[config.mk]
export PLATFORM = ihp-sg13g2
export DESIGN_NAME = clock_switch_sequencer
export DESIGN_NICKNAME = d
export VERILOG_FILES = /design/src/rtl/clock_switch_sequencer.sv
export SDC_FILE = /design/constraint.sdc
export NUM_CORES = 1
export LEC_CHECK = 0
export ABC_AREA = 1
export ABC_CLOCK_PERIOD_IN_PS = 2740
export BUFFER_PORTS_ARGS = -buffer_cell sg13g2_buf_2
export CAP_MARGIN = 30
export CORE_MARGIN = 20
export CORE_UTILIZATION = 25
export CTS_CLUSTER_DIAMETER = 40
export CTS_CLUSTER_SIZE = 6
export DETAILED_ROUTE_END_ITERATION = 10
export GPL_TIMING_DRIVEN = 0
export PLACE_DENSITY = 0.53
export SYNTH_ARGS = -nofsm -noshare
export SYNTH_HDL_FRONTEND = slang
export SYNTH_SLANG_ARGS = --single-unit
export TNS_END_PERCENT = 5
[constraint.sdc]
create_clock -name ext_clk -period 2.74 [get_ports ext_clk]
set_clock_uncertainty 0.2 [all_clocks]
set_input_delay 0.274 -clock ext_clk [delete_from_list [all_inputs] [get_ports ext_clk]]
set_output_delay 0.274 -clock ext_clk [all_outputs]
set_load 0.1 [all_outputs]
[src/rtl/clock_switch_sequencer.sv]
// Clock-source switch sequencer for the core clocking block.
// Falls back to ext_clk, applies new divider selects, optionally waits for
// PLL lock and settles before handing the core over to the PLL, then issues
// a core reset request.
// Build option: define CLKSEQ_RESET_PULSE_EN to drive ext_reset high for
// RESET_CYCLES cycles in RESETP; left undefined, ext_reset stays 0.
module clock_switch_sequencer #(
  parameter int unsigned SETTLE_CYCLES = 16,
  parameter int unsigned LOCK_TIMEOUT  = 1024,
  parameter int unsigned RESET_CYCLES  = 4
) (
  input  logic       ext_clk,
  input  logic       resetb,
  input  logic       req_valid,
  output logic       req_ready,
  input  logic       req_pll_en,
  input  logic [2:0] req_sel,
  input  logic [2:0] req_sel2,
  input  logic       pll_lock,
  input  logic       err_clr,
  output logic       ext_clk_sel,
  output logic [2:0] sel,
  output logic [2:0] sel2,
  output logic       ext_reset,
  output logic       busy,
  output logic       error
);

`ifdef CLKSEQ_RESET_PULSE_EN
  localparam bit PULSE_EN = 1'b1;
`else
  localparam bit PULSE_EN = 1'b0;
`endif

  localparam logic [15:0] SETTLE_LD = 16'(SETTLE_CYCLES);
  localparam logic [15:0] LOCK_LD   = 16'(LOCK_TIMEOUT);
  localparam logic [15:0] RESET_LD  = 16'(RESET_CYCLES);

  typedef enum logic [2:0] {
    IDLE,
    FALLBACK,
    APPLY,
    WAIT_LOCK,
    SETTLE,
    RESETP
  } state_t;

  state_t      state;
  logic [15:0] cnt;
  logic        cap_pll_en;
  logic [2:0]  cap_sel;
  logic [2:0]  cap_sel2;
  logic        lock_m;
  logic        lock_s;
  logic        cnt_last;
  logic [15:0] cnt_dec;

  // Down-counter helpers; the decrement saturates at zero.
  assign cnt_last = (cnt <= 16'd1);
  assign cnt_dec  = (cnt == '0) ? '0 : cnt - 16'd1;

  // Two-flop synchronizer for the asynchronous PLL lock indicator.
  always_ff @(posedge ext_clk or negedge resetb) begin
    if (!resetb) begin
      lock_m <= 1'b0;
      lock_s <= 1'b0;
    end else begin
      lock_m <= pll_lock;
      lock_s <= lock_m;
    end
  end

  // Sequencer FSM with all outputs registered; ext_reset is only ever
  // written with PULSE_EN, so it stays 0 when the pulse option is off and
  // RESETP then collapses to a single cycle.
  always_ff @(posedge ext_clk or negedge resetb) begin
    if (!resetb) begin
      state       <= IDLE;
      cnt         <= '0;
      cap_pll_en  <= 1'b0;
      cap_sel     <= '0;
      cap_sel2    <= '0;
      ext_clk_sel <= 1'b1;
      sel         <= '0;
      sel2        <= '0;
      ext_reset   <= 1'b0;
      busy        <= 1'b0;
      req_ready   <= 1'b1;
      error       <= 1'b0;
    end else begin
      // Clear first so any error set below in the same cycle wins.
      if (err_clr) error <= 1'b0;
      case (state)
        IDLE: begin
          if (!ext_clk_sel && !lock_s) begin
            ext_clk_sel <= 1'b1;
            error       <= 1'b1;
          end
          if (req_valid) begin
            cap_pll_en  <= req_pll_en;
            cap_sel     <= req_sel;
            cap_sel2    <= req_sel2;
            ext_clk_sel <= 1'b1;
            cnt         <= SETTLE_LD;
            state       <= FALLBACK;
            busy        <= 1'b1;
            req_ready   <= 1'b0;
          end
        end
        FALLBACK: begin
          if (cnt_last) state <= APPLY;
          else          cnt   <= cnt_dec;
        end
        APPLY: begin
          sel  <= cap_sel;
          sel2 <= cap_sel2;
          if (cap_pll_en) begin
            state <= WAIT_LOCK;
            cnt   <= LOCK_LD;
          end else begin
            state     <= RESETP;
            cnt       <= RESET_LD;
            ext_reset <= PULSE_EN;
          end
        end
        WAIT_LOCK: begin
          if (lock_s) begin
            state <= SETTLE;
            cnt   <= SETTLE_LD;
          end else if (cnt_last) begin
            error     <= 1'b1;
            state     <= RESETP;
            cnt       <= RESET_LD;
            ext_reset <= PULSE_EN;
          end else begin
            cnt <= cnt_dec;
          end
        end
        SETTLE: begin
          if (cnt_last) begin
            if (lock_s) ext_clk_sel <= 1'b0;
            else        error       <= 1'b1;
            state     <= RESETP;
            cnt       <= RESET_LD;
            ext_reset <= PULSE_EN;
          end else begin
            cnt <= cnt_dec;
          end
        end
        RESETP: begin
          if (!PULSE_EN || cnt_last) begin
            ext_reset <= 1'b0;
            state     <= IDLE;
            busy      <= 1'b0;
            req_ready <= 1'b1;
          end else begin
            cnt <= cnt_dec;
          end
        end
        default: begin
          state     <= IDLE;
          busy      <= 1'b0;
          req_ready <= 1'b1;
        end
      endcase
    end
  end

endmodule
==> summary.md, run 1 <==
| Metric | Value |
|---|---|
| Area Growth Syn to Fin | `11.5%` |
| Critical Path Sink Type | `register` |
| Core Util, Final | `28.8%` |
| Gpl congestion | `0.478` |
| Flops & latches, synth | `38` |
| Initial DRC count | `61` |
| Synthesis Warnings | `1` |
| Fin. max-slew vios | `0` |
| CP Max Fanout | `8` |
| I/O Buffers | `21` |
| Tot GR Track Use | `3.46%` |
| Initial Util | `25.8%` |
| Post-synthesis net count | `249` |
| Tapcells | `0` |
| Routed via count | `1554` |
| Status | `finished with violations` |
| DRC viols | `0` |
| Worst VDD drop | `2.19 mV` |
| # setup viols final | `0` |
| # IOs | `23` |
| Final cycle utilization of the critical path | `63.9%` |
| Die area | `25900 um^2` |
| Clock latency on the worst-skew pair | `230 ps` |
| Total congestion overflow | `0` |
| CP peak stage delay | `240 ps` |
| Total Routed Length | `6100 um` |
| Synth Cell Area | `3650 um^2` |
| Max-fanout violation count | `0` |
| Die Wd | `161 um` |
| Reg2reg setup slack | `990 ps` |
| Chip height | `161 um` |
| Register area share after synthesis | `51.0%` |
| Commonest non-fill, non-tap cells in the layout | `52 x nand2_1, 38 x dfrbpq_1, 29 x inv_1, 22 x nand2_2, 21 x buf_2` |
| CP Data Required Time | `2650 ps` |
| Design Power | `992 uW` |
| Maxcap violations | `0` |
| CTS Sinks | `38` |
| Slew HR | `89.1%` |
| Maximum number of pins on one net before global-route repair | `9` |
| H-Tree Depth | `3` |
| Clk buf depth | `2` |
| Arrival time worst endpoint | `1670 ps` |
| Min cycle time layout | `1750 ps` |
| DRT Pass-1 Iters | `4` |
| Pwr Density | `244 nW/um^2` |
| Leak pwr | `640 nW` |
| Post-DP HPWL | `4770 um` |
| Post-Synthesis Cells | `237` |
| Total Nets Final | `292` |
| Core footprint | `14100 um^2` |
| Vias/cell | `5.55` |
| Antenna violations before repair | `0` |
| Most common cell after layout, fill and taps aside | `nand2_1` |
| Cells along the critical path | `nor3_2 -> nand3_1 -> nand2_2 -> nand3_1 -> nand2_2 -> buf_8 -> buf_1 -> nand2_2 -> nand2_2` |
| Wire per inst | `21.8 um` |
| Yosys cell types | `26` |
| Clock-pin slew on the worst setup and hold paths | `40 ps` |
| Total CTS buffers | `9` |
| CP max-delay cell | `nand3_1` |
| Slew @ Worst Pin | `274 ps` |
| Hold Violations, Final | `1` |
| Top cell by count, worst path | `nand2_2` |
| Failing checks | `hold timing` |
| DRT antenna net count | `0` |
| Final TNS setup | `0 ps` |
| FMAX | `571 MHz` |
| Worst setup SP type | `register` |
| Avg Cell Area, Syn | `15.4 um^2` |
| Clock root cell | `buf_4` |
| First-pass GRT wire length | `10100 um` |
| RSZ-0062 raised after global routing | `false` |
| Vias in the first global route | `1671` |
| Row count | `31` |
| Layout cell share with drive strength beyond 1 | `22.1%` |
| Worst setup path category | `register to register` |
| Antenna Cells | `0` |
| CTS tree | `built` |
| Hold Crit Class | `register to register` |
| Final hold slack | `-0.179 ps` |
## Yosys cell counts
master    number  share of area [%]
buf_8          1               0.65
and2_1         3               0.75
nor2b_1        5                1.2
nand2_1       52                 10
a21oi_1       10                2.5
buf_4          1               0.40
nor2b_2        1               0.35
inv_1         27                4.0
dfrbpq_1      38                 51
o21ai_1       11                2.7
nand2_2       22                6.6
nand4_1        2               0.60
nor3_2         2               0.90
xnor2_1        2               0.80
tielo          1               0.20
nor2_1        17                3.4
a22oi_1        1               0.30
xor2_1         1               0.40
nor2_2         4                1.2
buf_1          3               0.60
nand3b_1       2               0.70
nor3_1         3               0.75
nand3_1       11                2.7
inv_2          1               0.20
mux2_1        11                5.5
nand2b_1       5                1.2
## report_power, final
group	internal (mW)	switching [mW]
registers	0.718	0.000759
clock network	0.122	0.124
logic	0.00788	0.0186
total	0.848	0.143
## metal layers
layer | track usage (%) | up-vias | routed length [um]
Metal4 | 0 | 0 | 38
Metal5 | 0 | - | 0
Metal3 | 5.82 | 8 | 2700
Metal1 | - | 864 | -
Metal2 | 8.32 | 682 | 3360
## kinds of logic (layout without fill, tap and decap cells)
family                    Yosys count  after routing  share of synthesized area [%]
other                               1              1                          0.199
AOI/OAI and AO/OA                  22             22                           5.52
buffers and inverters              33             76                           5.87
muxes                              11             11                           5.47
and+or+nand+nor                   129            129                           30.7
DFF                                38             38                           51.0
xor gates and xnor gates            3              3                           1.19
## sequential cells by signal (all words and copies together), names as in the netlist
name,flops
cnt,16
cap_sel2,3
cap_sel,3
sel2,3
sel,3
state,3
busy,1
cap_pll_en,1
error,1
ext_clk_sel,1
lock_m,1
lock_s,1
req_ready,1
## worst paths after layout
kind	startpoint	to	cells after the start
max	cnt[0]	cnt[4]	9
min	lock_m	lock_s	0
max reg2reg	cnt[0]	cnt[4]	9
min reg2reg	lock_m	lock_s	0
max in group asynchronous	resetb	sel[1]	3
min in group asynchronous	resetb	state[2]	2
## layout make-up
class	instances	area, um^2
Buffer	5	59.9
Clock buffer	9	131
Clock inverter	2	10.9
Fill cell	975	10000
Inverter	28	154
Multi-Input combinational cell	165	1570
Sequential cell	38	1860
Tie cell	1	7.26
Timing Repair Buffer	32	279
## stage by stage
step | instances | hold WS (ps) | worst slack [ps] | area (um^2)
floorplan | 237 | -16.4 | 1520 | 3650
global placement | 258 | -9.46 | 1260 | 3840
detailed placement | 268 | -10.6 | 948 | 3910
CTS | 280 | 1.03 | 930 | 4070
global route | 280 | 3.39 | 849 | 4070
finish | 280 | -0.179 | 988 | 4070
## critical path, delay by kind of cell (launching register included)
kind	cells	cell delay [ps]
simple gates	7	860
buf+inv	2	350
flops	1	230
## repair_timing
action | 4_1_cts | 5_1_grt
endpoints found under the hold margin | 1 | 0
setup buffers | 0 | 0
hold buffers | 1 | 0
resized for setup | 0 | 0
Note: power is estimated with default switching activity, not from simulation.
==> inputs of run 2 (changes only) <==
--- a/config.mk
+++ b/config.mk
@@ -6,7 +6,7 @@
 export NUM_CORES = 1
 export LEC_CHECK = 0
 export ABC_AREA = 1
-export ABC_CLOCK_PERIOD_IN_PS = 2740
+export ABC_CLOCK_PERIOD_IN_PS = 1600
 export BUFFER_PORTS_ARGS = -buffer_cell sg13g2_buf_2
 export CAP_MARGIN = 30
 export CORE_MARGIN = 20
@@ -15,7 +15,7 @@
 export CTS_CLUSTER_SIZE = 6
 export DETAILED_ROUTE_END_ITERATION = 10
 export GPL_TIMING_DRIVEN = 0
-export PLACE_DENSITY = 0.53
+export PLACE_DENSITY = 0.54
 export SYNTH_ARGS = -nofsm -noshare
 export SYNTH_HDL_FRONTEND = slang
 export SYNTH_SLANG_ARGS = --single-unit
==> constraint.sdc (replaced) <==
create_clock -name ext_clk -period 1.6 [get_ports ext_clk]
set_clock_uncertainty 0.2 [all_clocks]
set_input_delay 0.16 -clock ext_clk [delete_from_list [all_inputs] [get_ports ext_clk]]
set_output_delay 0.16 -clock ext_clk [all_outputs]
set_load 0.1 [all_outputs]
==> summary.md, run 2 (synthesis gave the netlist of run 1 again) <==
| Metric | Value |
|---|---|
| Status | `complete, no violations` |
| DRT Pass-1 Iters | `5` |
| # IOs | `23` |
| Multi-input logic area | `1570 um^2` |
| Hold Violations, Final | `0` |
| Tot GR Track Use | `3.52%` |
| Fin. max-slew vios | `0` |
| Clock root cell | `buf_4` |
| Initial DRC count | `65` |
| Row count | `31` |
| FMAX | `681 MHz` |
| Vias/cell | `5.47` |
| Placed Cells | `268` |
| Antenna violations before repair | `0` |
| Tapcells | `0` |
| Routed via count | `1619` |
| Maximum number of pins on one net before global-route repair | `9` |
| Slew HR | `90.8%` |
| CP max-delay cell | `dfrbpq_1` |
| Critical Path Stages | `11` |
| Total congestion overflow | `0` |
| Design Power | `1.71 mW` |
| Cells along the critical path | `nor2_2 -> nand2_1 -> nor2b_1 -> nand2_1 -> nand2_2 -> nand3_1 -> nand2_2 -> buf_8 -> buf_4 -> nand2_2 -> nand2_2` |
| Die Wd | `161 um` |
| Hold Crit Class | `input pin to register` |
| Metal2 wire length | `3310 um` |
| CP Data Required Time | `1510 ps` |
| Metal3 Wirelength | `2780 um` |
| Reg with most FFs | `cnt` |
| Arrival time worst endpoint | `1380 ps` |
| Wire per inst | `20.8 um` |
| Metal4 WL post-DR | `59 um` |
| Bufs and invs on worst path | `2` |
| # fillers | `961` |
| CTS Sinks | `38` |
| H-Tree Depth | `3` |
| Antenna Cells | `0` |
| CP peak stage delay | `220 ps` |
| RSZ-0062 raised after global routing | `false` |
| Placement Cell Area | `3910 um^2` |
| Die area | `25900 um^2` |
| Final hold slack | `52.7 ps` |
| Fin cells | `296` |
| Initial Util | `25.8%` |
| R2R Path Start | `cnt[6]` |
| Chip height | `161 um` |
| Clock latency on the worst-skew pair | `220 ps` |
| Largest delay share family, worst path | `simple AND/OR/NAND/NOR gates` |
| Vias in the first global route | `1680` |
| Post-DP HPWL | `4640 um` |
| Worst setup SP type | `register` |
| Slew @ Worst Pin | `231 ps` |
| I/O Buffers | `21` |
| Area Growth Syn to Fin | `17.4%` |
| Crit path to | `cnt[4]` |
| Commonest non-fill, non-tap cells in the layout | `51 x nand2_1, 37 x dfrbpq_1, 29 x inv_1, 23 x nand2_2, 22 x buf_2` |
| Storage element area | `1860 um^2` |
| Max reg flops | `16` |
| Total CTS buffers | `9` |
| # setup viols final | `0` |
| Clock-pin slew on the worst setup and hold paths | `40 ps` |
| Pwr Density | `400 nW/um^2` |
| Clk buf depth | `2` |
| Total Nets Final | `308` |
| Min cycle time layout | `1470 ps` |
| First-pass GRT wire length | `10100 um` |
| Total Routed Length | `6160 um` |
| Most common cell after layout, fill and taps aside | `nand2_1` |
| Top cell by count, worst path | `nand2_2` |
| Core footprint | `14100 um^2` |
| Worst r2r path cells | `11` |
| Post-route cell area | `4280 um^2` |
| Worst setup path category | `register to register` |
| Final cycle utilization of the critical path | `91.8%` |
| Gpl congestion | `0.481` |
| DRC viols | `0` |
| Maxcap violations | `0` |
| DRT antenna net count | `0` |
| Cells on Worst Hold Path | `5` |
| Critical Path Sink Type | `register` |
| Layout cell share with drive strength beyond 1 | `22.3%` |
| Leak pwr | `632 nW` |
| Critical Path Source | `cnt[6]` |
| CTS tree | `built` |
| Reg2reg end | `cnt[4]` |
| Max-fanout violation count | `0` |
| Worst VDD drop | `4.87 mV` |
| Reg2reg setup slack | `130 ps` |
| CP Max Fanout | `8` |
==> run 2: what timing repair did <==
action,4_1_cts,5_1_grt
hold buffers,10,0
setup buffers,2,5
endpoints found under the hold margin,10,0
resized for setup,1,4
endpoints found under the setup margin,8,10
pin swaps,1,1
==> run 2: worst min path at each step <==
stage	start	to	slack, ps
after floorplan	lock_m	lock_s	-20
after global placement	lock_m	lock_s	-10
after detailed placement	lock_m	lock_s	-10
after CTS	req_valid	ext_clk_sel	40
after global routing	resetb	state[2]	50
final	req_valid	ext_clk_sel	50
==> run 2: where the power goes <==
group | switching (mW) | internal, mW
clock | 0.211 | 0.210
combinational | 0.0330 | 0.0252
sequential | 0.00136 | 1.23
==> run 2: metrics by stage <==
step | utilization (%) | worst slack, ps | setup TNS [ps]
CTS | 30.0 | 2.30 | 0
floorplan | - | 376 | 0
finish | 30.3 | 131 | 0
detailed placement | 27.7 | -156 | -1130
global route | 30.3 | 15.3 | 0
global placement | 27.2 | 115 | 0
==> run 2: cell type report <==
class	instances	share of cell area, %
clock buffer	9	3.05
clock inverter	2	0.254
multi-input combinational	165	36.7
sequential	38	43.5
tie	1	0.169
buffer	5	1.40
inverter	28	3.60
timing repair buffer	48	11.4
==> run 2: tightest hold or removal path: cells and delay by family <==
kind / cells / cell delay, ps
buf+inv: 1 / 60
simple gates: 3 / 180
compound gates: 1 / 30
==> run 2: metal layers <==
metal	share of wire [%]	up-vias	GRT usage, %
Metal5	0	-	0
Metal4	0.96	0	0
Metal3	45	8	5.99
Metal2	54	718	8.37
Metal1	-	893	-
==> inputs of run 3 (changes only) <==
--- a/config.mk
+++ b/config.mk
@@ -9,13 +9,15 @@
 export ABC_CLOCK_PERIOD_IN_PS = 1600
 export BUFFER_PORTS_ARGS = -buffer_cell sg13g2_buf_2
 export CAP_MARGIN = 30
+export CELL_PAD_IN_SITES_DETAIL_PLACEMENT = 0
+export CELL_PAD_IN_SITES_GLOBAL_PLACEMENT = 1
 export CORE_MARGIN = 20
 export CORE_UTILIZATION = 25
 export CTS_CLUSTER_DIAMETER = 40
 export CTS_CLUSTER_SIZE = 6
 export DETAILED_ROUTE_END_ITERATION = 10
 export GPL_TIMING_DRIVEN = 0
-export PLACE_DENSITY = 0.54
+export PLACE_DENSITY = 0.62
 export SYNTH_ARGS = -nofsm -noshare
 export SYNTH_HDL_FRONTEND = slang
 export SYNTH_SLANG_ARGS = --single-unit
==> summary.md, run 3 (synthesis gave the netlist of run 1 again) <==
| Metric | Value |
|---|---|
| Vias/cell | `5.46` |
| Placement Cell Area | `3910 um^2` |
| Metal2 wire length | `3530 um` |
| Total Routed Length | `6310 um` |
| Hold Crit Class | `register to register` |
| Clock-pin slew on the worst setup and hold paths | `40 ps` |
| Failing checks | `hold timing` |
| Row count | `31` |
| Min cycle time layout | `1470 ps` |
| Critical Path Sink Type | `register` |
| Total CTS buffers | `9` |
| Clk buf depth | `2` |
| CTS Sinks | `38` |
| Initial Util | `25.8%` |
| Placed Cells | `268` |
| Max reg flops | `16` |
| Status | `finished with violations` |
| Total congestion overflow | `0` |
| Reg with most FFs | `cnt` |
| Commonest non-fill, non-tap cells in the layout | `51 x nand2_1, 37 x dfrbpq_1, 29 x inv_1, 23 x nand2_2, 22 x buf_2` |
| Die area | `25900 um^2` |
| Area Growth Syn to Fin | `17.1%` |
| Antenna Cells | `0` |
| Worst setup SP type | `register` |
| H-Tree Depth | `3` |
| Tot GR Track Use | `3.44%` |
| Tapcells | `0` |
| Pre-CTS setup slack | `-183 ps` |
| I/O Buffers | `21` |
| Metal4 WL post-DR | `13 um` |
| Final cycle utilization of the critical path | `92.1%` |
| Chip height | `161 um` |
| Gpl congestion | `0.456` |
| Core footprint | `14100 um^2` |
| # setup viols final | `0` |
| Maximum number of pins on one net before global-route repair | `9` |
| Metal3 Wirelength | `2760 um` |
| Layout cell share with drive strength beyond 1 | `22.3%` |
| Arrival time worst endpoint | `1390 ps` |
| Hold Violations, Final | `1` |
| # IOs | `23` |
| DRT antenna net count | `0` |
| Initial DRC count | `51` |
| Clock root cell | `buf_4` |
| Max-fanout violation count | `0` |
| Die Wd | `161 um` |
| Most common cell after layout, fill and taps aside | `nand2_1` |
| Fin. max-slew vios | `0` |
| Slew @ Worst Pin | `252 ps` |
| CP Data Required Time | `1510 ps` |
| CP Max Fanout | `8` |
| Slew HR | `90.0%` |
| Leak pwr | `631 nW` |
| DRC viols | `0` |
| Worst VDD drop | `4.18 mV` |
| First-pass GRT wire length | `9860 um` |
| Final hold slack | `-0.439 ps` |
| FMAX | `678 MHz` |
| Pwr Density | `402 nW/um^2` |
| Routed via count | `1615` |
| DRT Pass-1 Iters | `4` |
| Wire per inst | `21.3 um` |
| Setup ws final | `126 ps` |
| Fin cells | `296` |
| Worst setup path category | `register to register` |
| Vias in the first global route | `1648` |
| Post-route cell area | `4270 um^2` |
| Maxcap violations | `0` |
| Antenna violations before repair | `0` |
| Post-DP HPWL | `4730 um` |
| RSZ-0062 raised after global routing | `false` |
| CTS tree | `built` |
| Total Nets Final | `308` |
| Clock latency on the worst-skew pair | `230 ps` |
-- run 3: area by class of cell --
class | count | area [um^2]
clock inverters | 2 | 10.9
repair buffers | 48 | 477
plain buffers | 5 | 59.9
clock buffers | 9 | 131
flip-flops and latches | 38 | 1860
fillers | 968 | 9840
multi-input cells | 165 | 1570
inverters | 28 | 154
tie cells | 1 | 7.26
-- run 3: path summary, 6_finish.rpt --
kind	to	cells after the start	startpoint	slack [ps]
setup / recovery	cnt[4]	11	cnt[6]	130
hold / removal	lock_s	0	lock_m	-0.4
setup reg to reg	cnt[4]	11	cnt[6]	130
hold reg to reg	lock_s	0	lock_m	-0.4
max in group asynchronous	sel2[1]	5	resetb	320
min in group asynchronous	sel[2]	2	resetb	50
-- run 3: worst max-delay path, cell delays in order (launching register included) --
cell and delay (ps):
dfrbpq_1 220, nor2_2 110, nand2_1 70, nor2b_1 60, nand2_1 70, nand2_2 80
nand3_1 100, nand2_2 120, buf_8 110, buf_4 130, nand2_2 60, nand2_2 30
-- run 3: report_power, final --
part / switching (mW) / internal (mW)
sequential: 0.00111 / 1.23
clock: 0.218 / 0.210
combinational: 0.0334 / 0.0239
-- run 3: metrics by stage --
step	setup TNS (ps)	utilization, %	power (mW)
floorplan	0	-	1.26
global placement	0	27.2	1.29
detailed placement	-1400	27.7	1.29
CTS	0	29.9	1.73
global route	0	30.3	1.77
finish	0	30.3	1.72
-- run 3: per-layer routing --
| layer | vias to the layer above | GRT usage [%] | share of wire (%) |
|---|---|---|---|
| Metal1 | 889 | - | - |
| Metal2 | 720 | 8.33 | 56 |
| Metal4 | 0 | 0 | 0.21 |
| Metal3 | 6 | 5.72 | 44 |
| Metal5 | - | 0 | 0 |
-- run 3: repair_timing --
item | in CTS | in global routing
hold buffers | 9 | 0
endpoints found under the setup margin | 10 | 10
resized for setup | 2 | 3
endpoints found under the hold margin | 9 | 0
setup buffers | 2 | 6
pin swaps | 2 | 2
